## src/rtl/mvu_weight_streamer.sv

```systemverilog
// Weight-memory read master: replays WMEM_DEPTH words NUM_REPS times per frame as a valid/ready stream.
// Optional stall-cycle counter port is enabled by defining MVU_WSTREAM_PERF_EN.
module mvu_weight_streamer #(
    parameter int SIMD         = 2,
    parameter int TW           = 1,
    parameter int WMEM_DEPTH   = 4,
    parameter int WMEM_ADDR_BW = (WMEM_DEPTH > 1) ? $clog2(WMEM_DEPTH) : 1,
    parameter int NUM_REPS     = 4
) (
    input  logic                    clock,
    input  logic                    reset,
    input  logic                    start,
    output logic                    busy,
    output logic                    done,
    output logic [WMEM_ADDR_BW-1:0] wmem_addr,
    input  logic [SIMD*TW-1:0]      wmem_data,
    output logic [SIMD*TW-1:0]      wout_data,
    output logic                    wout_valid,
    input  logic                    wout_ready,
`ifdef MVU_WSTREAM_PERF_EN
    output logic                    wout_last,
    output logic [31:0]             stall_cycles
`else
    output logic                    wout_last
`endif
);

    localparam int W      = SIMD * TW;
    localparam int REP_BW = (NUM_REPS > 1) ? $clog2(NUM_REPS) : 1;

    typedef enum logic [1:0] {S_IDLE, S_RUN, S_DRAIN} state_t;

    state_t                  state_reg, state_next;
    logic [WMEM_ADDR_BW-1:0] addr_reg;
    logic [REP_BW-1:0]       rep_reg;
    logic                    inflight_reg;
    logic                    inflight_last_reg;

    // Two-entry FIFO; bit W of each entry carries the last-word flag.
    logic [W:0]              fifo_mem [2];
    logic                    rd_ptr_reg, wr_ptr_reg;
    logic [1:0]              count_reg;

    logic       push, pop, issue, addr_last, rep_last, issue_last, drain_done, accept;
    logic [2:0] occupancy;
    logic [W:0] head;

    assign push       = inflight_reg;
    assign pop        = (count_reg != 2'd0) && wout_ready;
    // Credit includes this cycle's pop so a steady stream needs no bubble cycles.
    assign occupancy  = 3'(count_reg) + 3'(inflight_reg) - 3'(pop);
    assign issue      = (state_reg == S_RUN) && (occupancy < 3'd2);
    assign addr_last  = (addr_reg == WMEM_ADDR_BW'(WMEM_DEPTH - 1));
    assign rep_last   = (rep_reg == REP_BW'(NUM_REPS - 1));
    assign issue_last = addr_last && rep_last;
    assign drain_done = (state_reg == S_DRAIN) && (count_reg == 2'd0) && !inflight_reg;
    assign accept     = (state_reg == S_IDLE) && start;

    always_comb begin
        state_next = state_reg;
        case (state_reg)
            S_IDLE:  if (start) state_next = S_RUN;
            S_RUN:   if (issue && issue_last) state_next = S_DRAIN;
            S_DRAIN: if (drain_done) state_next = S_IDLE;
            default: state_next = S_IDLE;
        endcase
    end

    always_ff @(posedge clock or posedge reset) begin
        if (reset) begin
            state_reg         <= S_IDLE;
            addr_reg          <= '0;
            rep_reg           <= '0;
            inflight_reg      <= 1'b0;
            inflight_last_reg <= 1'b0;
        end else begin
            state_reg         <= state_next;
            inflight_reg      <= issue;
            inflight_last_reg <= issue && issue_last;
            if (accept) begin
                addr_reg <= '0;
                rep_reg  <= '0;
            end else if (issue) begin
                if (addr_last) begin
                    addr_reg <= '0;
                    rep_reg  <= rep_last ? '0 : rep_reg + REP_BW'(1);
                end else begin
                    addr_reg <= addr_reg + WMEM_ADDR_BW'(1);
                end
            end
        end
    end

    always_ff @(posedge clock or posedge reset) begin
        if (reset) begin
            for (int i = 0; i < 2; i++) fifo_mem[i] <= '0;
            rd_ptr_reg <= 1'b0;
            wr_ptr_reg <= 1'b0;
            count_reg  <= 2'd0;
        end else begin
            if (push) begin
                fifo_mem[wr_ptr_reg] <= {inflight_last_reg, wmem_data};
                wr_ptr_reg           <= ~wr_ptr_reg;
            end
            if (pop) rd_ptr_reg <= ~rd_ptr_reg;
            count_reg <= count_reg + 2'(push) - 2'(pop);
        end
    end

    assign head       = fifo_mem[rd_ptr_reg];
    assign wout_valid = (count_reg != 2'd0);
    assign wout_data  = head[W-1:0];
    assign wout_last  = wout_valid && head[W];
    assign wmem_addr  = addr_reg;
    assign busy       = (state_reg != S_IDLE);
    assign done       = drain_done;

`ifdef MVU_WSTREAM_PERF_EN
    always_ff @(posedge clock or posedge reset) begin
        if (reset) begin
            stall_cycles <= '0;
        end else if (accept) begin
            stall_cycles <= '0;
        end else if (wout_valid && !wout_ready && !(&stall_cycles)) begin
            stall_cycles <= stall_cycles + 32'd1;
        end
    end
`endif

endmodule

```

## config.mk

```make
export PLATFORM = asap7
export DESIGN_NAME = mvu_weight_streamer
export DESIGN_NICKNAME = d
export VERILOG_FILES = /design/src/rtl/mvu_weight_streamer.sv
export SDC_FILE = /design/constraint.sdc
export NUM_CORES = 1
export LEC_CHECK = 0
export BUFFER_PORTS_ARGS = -buffer_cell BUFx2_ASAP7_75t_R
export CORE_MARGIN = 3
export CORE_UTILIZATION = 30
export CORNER = WC
export DETAILED_ROUTE_END_ITERATION = 10
export PLACE_DENSITY = 0.52
export SLEW_MARGIN = 20
export SYNTH_ARGS = -nofsm -noshare
export SYNTH_HDL_FRONTEND = slang
export SYNTH_SLANG_ARGS = --single-unit
export TNS_END_PERCENT = 30
```

## constraint.sdc

```tcl
# times in ps, capacitances in fF
create_clock -name clock -period 300 [get_ports clock]
set_input_delay 15 -clock clock [delete_from_list [all_inputs] [get_ports clock]]
set_output_delay 15 -clock clock [all_outputs]
set_load 3 [all_outputs]
```

# == Word level (Yosys, flattened, before mapping) ==
# Index checks and enable logic that the tools add are counted.
# totals
mem_bits_ro,0
memories,0
mem_bits_rw,0
regBits,18
output_inout_bits,8
inputBits,6
elab_cells,66
latchBits,0
# classes
n_reduce_logical,18
n_shift,0
magnitude_cmp,4
n_mul,0
n_eq_ne,7
div_mod_pow,0
n_bitwise,4
mux,17
addsub,6
# ops
cell,n
2-to-1 mux 2 bit,10
2-to-1 mux 3 bit,4
logical AND 1 bit,9
nonzero test 2 bit,4
bitwise mux 6 bit,1
"equality test 2 bit, second input constant",3
case mux 2 bit (3 select lines),1
"adder 2 x 1 -> 2 bit, second input constant",2
"greater-or-equal comparator 2 bit, second input constant",2
zero test 2 bit,2
"!= test 2 bit, second input constant",2
NOT 1 -> 2 bit,2
adder 2 x 1 -> 3 bit,1
demux 3 bit (select 1 bit),1
"less-than comparator 3 x 2 -> 1 bit, second input constant",1
AND reduction 3 bit,1
subtractor 3 x 1 -> 3 bit,1
adder 2 x 1 -> 2 bit,1
"equality test 2 x 1 -> 1 bit, second input constant",1
"less-than comparator 2 x 1 -> 1 bit, second input constant",1
"!= test 2 x 1 -> 1 bit, second input constant",1
NOT 1 bit,2
AND reduction 2 bit,1
subtractor 2 x 1 -> 2 bit,1
zero test 1 bit,1

# == Depth between registers and ports, before layout ==
# depth
depth_word,8
ltp_mapped,5
ltp_nobuf,4

# == Worst setup path before layout ==
# OpenSTA, ideal clock, no wires.
# synth_timing
path_type,reg2reg
start,reg count_reg[0]
end,reg addr_reg[1] (netlist: wmem_addr[1])
t_arrival_ps,328.0
path_stages_with_launch,6
n_path_buf,1
slack_ps,-38.6
required_ps,289.4
setup_ps,10.6
synth_period_minus_slack_ps,338.6
path_cell_list,DFFASRHQNx1 -> OA21x2 -> AO21x2 -> AO21x1 -> OA211x2 -> BUFx6f
# synth_via
elab_chain_len,6
word_cells_on_any_way,7
classes_between,add/sub (2); order compare (1); reduce/logical (4)
# synth_rtl
element,line,text
"start, declared",42,logic [1:0] count_reg;
"start signal, assigned",106,count_reg <= count_reg + 2'(push) - 2'(pop);
branches (longest 2 deep; another with adder 2 x 1 -> 3 bit),n/a,
subtractor 3 x 1 -> 3 bit (*),51,assign occupancy = 3'(count_reg) + 3'(inflight_reg) - 3'(pop);
less-than comparator 3 x 2 -> 1 bit (*),52,assign issue = (state_reg == S_RUN) && (occupancy < 3'd2);
logical AND 1 bit (*),52,
nonzero test 2 bit (no source line) (*),n/a,
"end signal, assigned",88,addr_reg <= addr_reg + WMEM_ADDR_BW'(1);
"end, declared",34,logic [WMEM_ADDR_BW-1:0] addr_reg;
# Every way passes the cells marked *.
# A chain may end at the register's enable or synchronous reset.

# == Final worst setup path ==
# layout_timing
start,reg count_reg[1]
end,reg rep_reg[1]
# layout_via
elab_chain_len,7
word_cells_on_any_way,8
classes_between,add/sub (2); order compare (1); reduce/logical (5)
# layout_rtl
element,line,text
branches (longest 2 deep; another with adder 2 x 1 -> 3 bit),n/a,
subtractor 3 x 1 -> 3 bit (*),51,
less-than comparator 3 x 2 -> 1 bit (*),52,
logical AND 1 bit (*),52,
nonzero test 2 bit (no source line) (*),n/a,
AND reduction 2 bit (no source line) (*),n/a,
"end signal, assigned",86,rep_reg <= rep_last ? '0 : rep_reg + REP_BW'(1);
"end, declared",35,logic [REP_BW-1:0] rep_reg;
# Marked as above.

==> flow_metrics.env <==
export IMPL_syn_instance_count=94
export IMPL_synth_largest_type_area_fraction_pct=50.32
export IMPL_synth_top_area_cell="DFFASRHQNx1_ASAP7_75t_R"
export IMPL_timing_rr_end="rep_reg[1]"
export IMPL_gpl_final_weighted_congestion=0.4821
export IMPL_grt_pass1_vias=976
export IMPL_die_height_um=12.72
export IMPL_remaining_drc_errors=0
export IMPL_synth_seq_cells=18
export IMPL_hold_depth=3
export IMPL_inserted_clock_buffers=3
export IMPL_synth_cells_most_frequent="DFFASRHQNx1_ASAP7_75t_R, INVx1_ASAP7_75t_R, NAND2x1_ASAP7_75t_R"
export IMPL_root_buffer="BUFx2_ASAP7_75t_R"
export IMPL_detailedPlacementHpwl_um=220.2
export IMPL_first_pass_iters=3
export IMPL_synthesis_area_um2=13.56
export IMPL_detailedRoute_firstIterationViolations=10
export IMPL_clkLatencyLatePin_ps=68
export IMPL_floorplan_io_pins=14
export IMPL_clockBufferDepth=2
export IMPL_rows=24
export IMPL_largest_register_ff_count=6
export IMPL_via_count_normalized_by_instance_count=4.850
export IMPL_clkSinkCount=18
export IMPL_finalHoldViolations=0
export IMPL_grt_setup_unrepaired="true"
export IMPL_period_share_pct=111.3
export IMPL_hp_start="start"
export IMPL_route_antenna_remaining_nets=0
export IMPL_pwr_density_cell_nw_per_um2=19130
export IMPL_final_setup_worst_slack_ps=-33.97
export IMPL_yosysSeqAreaShare_pct=50.32
export IMPL_clkSlewWorstSetupHoldPaths_ps=46
export IMPL_most_common_cell_in_the_netlist="DFFASRHQNx1_ASAP7_75t_R"
export IMPL_vias=1004
export IMPL_fin_clk_skew_ps=7.315
export IMPL_cts_tree="built"
export IMPL_hold_endpoint="rep_reg[0]"
export IMPL_number_of_filler_instances_in_the_final_layout=240
export IMPL_top_register="fifo_mem"
export IMPL_netlist_cell_type_count=22
export IMPL_synthesis_area_per_instance_um2=0.1442
export IMPL_slew_headroom_pct=76.30
export IMPL_grt_start_max_net_pins=19
export IMPL_fp_dieW_um=12.72
export IMPL_setup_viol=17
export IMPL_setup_total_negative_slack_ps=-329.3
export IMPL_critical_path_reg2reg_startpoint="count_reg[1]"
export IMPL_synth_flop_cell="DFFASRHQNx1_ASAP7_75t_R"
export IMPL_slew_violations=0
export IMPL_detail_route_wirelength_um=278
export IMPL_worst_hold_path_type="in -> reg"
export IMPL_r2r_cells=5
export IMPL_worst_setup_path_end_kind="flop"
export IMPL_core_area_um2=43.39
export IMPL_global_route_overflow_total=0
export IMPL_synth_top_cells_by_area="DFFASRHQNx1_ASAP7_75t_R, OA21x2_ASAP7_75t_R, NAND2x1_ASAP7_75t_R, INVx1_ASAP7_75t_R, AND3x1_ASAP7_75t_R"
export IMPL_ys_async_sr_fraction_pct=100.0
export IMPL_grt_first_pass_wirelength_um=462
export IMPL_layout_area_overhead_vs_synth_pct=49.68
export IMPL_worst_endpoint_arrival_ps=379
export IMPL_worst_pin_slew_ps=75.84
export IMPL_timing_reg2reg_setup_slack_ps=-34
export IMPL_wire_length_per_cell_after_detailed_routing_um=1.343
export IMPL_port_buffers=13
export IMPL_fraction_of_final_layout_cells_with_drive_strength_greater_than_1_pct=51.57
export IMPL_worst_ep_required_time_ps=345
export IMPL_setup_worst_path_start_class="flop"
export IMPL_nNetsFinal=166
export IMPL_track_usage_pct=2.184
export IMPL_synth_warnings=1
export IMPL_path_max_fanout=6
export IMPL_effective_utilization_at_floorplan_pct=31.25
export IMPL_leakagePower_nw=191.7
export IMPL_failed_checks="setup timing"
export IMPL_status="finished, violations left"
export IMPL_maxClockFrequency_mhz=2994
export IMPL_setup_worst_path_class="reg -> reg"
export IMPL_maxCapViolations=0
export IMPL_cts_htree_levels=1
export IMPL_design_die_area_um2=161.8
export IMPL_vdd_ir_drop_max_v=0.002824
export IMPL_post_route_minimum_period_ps=334.0
export IMPL_post_route_util_pct=46.77
export IMPL_antenna_cells=0
-- how the worst max path moves through the flow --
stage | from | endpoint | slack [ps]
final | count_reg[1] | rep_reg[1] | -34
after global routing | inflight_reg | done | -46
after CTS | count_reg[1] | rep_reg[1] | -42
after detailed placement | count_reg[1] | rep_reg[1] | -18
after global placement | count_reg[0] | rep_reg[1] | -9
after floorplan | count_reg[0] | wmem_addr[1] | -39
-- per-layer routing --
layer / track usage, % / part of all wire [%] / wire, µm / vias to the layer above
M3: 4.187 / 50 / 138 / 37
M1: - / - / - / 411
M4: 1.044 / 7.2 / 20 / 12
M2: 4.437 / 37 / 104 / 544
M6: 0 / 0 / 0 / 0
M7: 0 / 0 / 0 / -
M5: 0.9879 / 5.0 / 14 / 0
-- power breakdown --
part	internal, mW	switching (mW)	leakage (nW)
combinational	0.138	0.103	142
sequential	0.0944	0.0190	43.7
clock	0.0168	0.0172	6.13
total	0.249	0.139	192
-- metrics by stage --
stage / instance area, µm² / power (mW) / setup WS [ps] / hold WS [ps] / std cells
floorplan: 14.30 / 0.2695 / -38.58 / 29.85 / 111
global placement: 17.55 / 0.3102 / -8.890 / 57.26 / 185
detailed placement: 17.55 / 0.3130 / -18.03 / 57.70 / 185
CTS: 19.03 / 0.3727 / -41.78 / 1.506 / 198
global route: 20.30 / 0.4060 / -45.71 / 5.469 / 207
finish: 20.30 / 0.3882 / -33.97 / 9.281 / 207
-- cells in the final DEF, fill, tap and decap left out --
cell,instances
AND2x2_ASAP7_75t_R,4
AND3x1_ASAP7_75t_R,4
AND3x4_ASAP7_75t_R,1
AND5x1_ASAP7_75t_R,1
AO21x1_ASAP7_75t_R,4
AO21x2_ASAP7_75t_R,1
AOI211x1_ASAP7_75t_R,2
AOI21x1_ASAP7_75t_R,1
BUFx2_ASAP7_75t_R,32
BUFx3_ASAP7_75t_R,14
BUFx4f_ASAP7_75t_R,1
BUFx6f_ASAP7_75t_R,5
BUFx8_ASAP7_75t_R,1
DFFASRHQNx1_ASAP7_75t_R,18
INVx1_ASAP7_75t_R,14
INVx2_ASAP7_75t_R,2
NAND2x1_ASAP7_75t_R,11
NAND2x2_ASAP7_75t_R,2
NAND3x2_ASAP7_75t_R,1
OA211x2_ASAP7_75t_R,2
OA21x2_ASAP7_75t_R,12
OR2x6_ASAP7_75t_R,1
OR3x1_ASAP7_75t_R,2
OR4x1_ASAP7_75t_R,2
TIEHIx1_ASAP7_75t_R,18
XNOR2x2_ASAP7_75t_R,2
XOR2x2_ASAP7_75t_R,1
-- what timing repair did --
action | 4_1_cts | 5_1_grt
setup buffers | 5 | 2
endpoints found under the hold margin | 4 | 7
pin swaps | 4 | 3
gates cloned | 0 | 0
gates resized for setup | 12 | 10
endpoints found under the setup margin | 11 | 17
hold buffers | 4 | 5
-- layout make-up --
class                           instances  area (µm²)  share of cell area, %
Sequential cell                        18       6.823                  33.62
Multi-Input combinational cell         54       5.978                  29.45
Timing Repair Buffer                   49       4.184                  20.62
Tap cell                               48       1.400                  6.897
Tie cell                               18      0.7873                  3.879
Inverter                               16      0.7290                  3.592
Clock buffer                            4      0.3937                  1.940
-- worst max-delay path, stage by stage, from the launching register on --
cell	delay (ps)
DFFASRHQNx1_ASAP7_75t_R	110
BUFx3_ASAP7_75t_R	40
AO21x1_ASAP7_75t_R	37
AO21x2_ASAP7_75t_R	54
NAND3x2_ASAP7_75t_R	31
AND3x1_ASAP7_75t_R	41
-- cells by family (layout without fill, tap and decap cells) --
| kind of cell | after synthesis | after routing | share of synthesized area (%) |
|---|---|---|---|
| xor gates and xnor gates | 3 | 3 | 3.548 |
| buffers and inverters | 21 | 69 | 8.602 |
| other | 1 | 18 | 0.3226 |
| DFF | 18 | 18 | 50.32 |
| and+or+nand+nor | 29 | 29 | 19.68 |
| AOI/OAI and AO/OA | 22 | 22 | 17.53 |
Power figures use the tool's default switching activity.
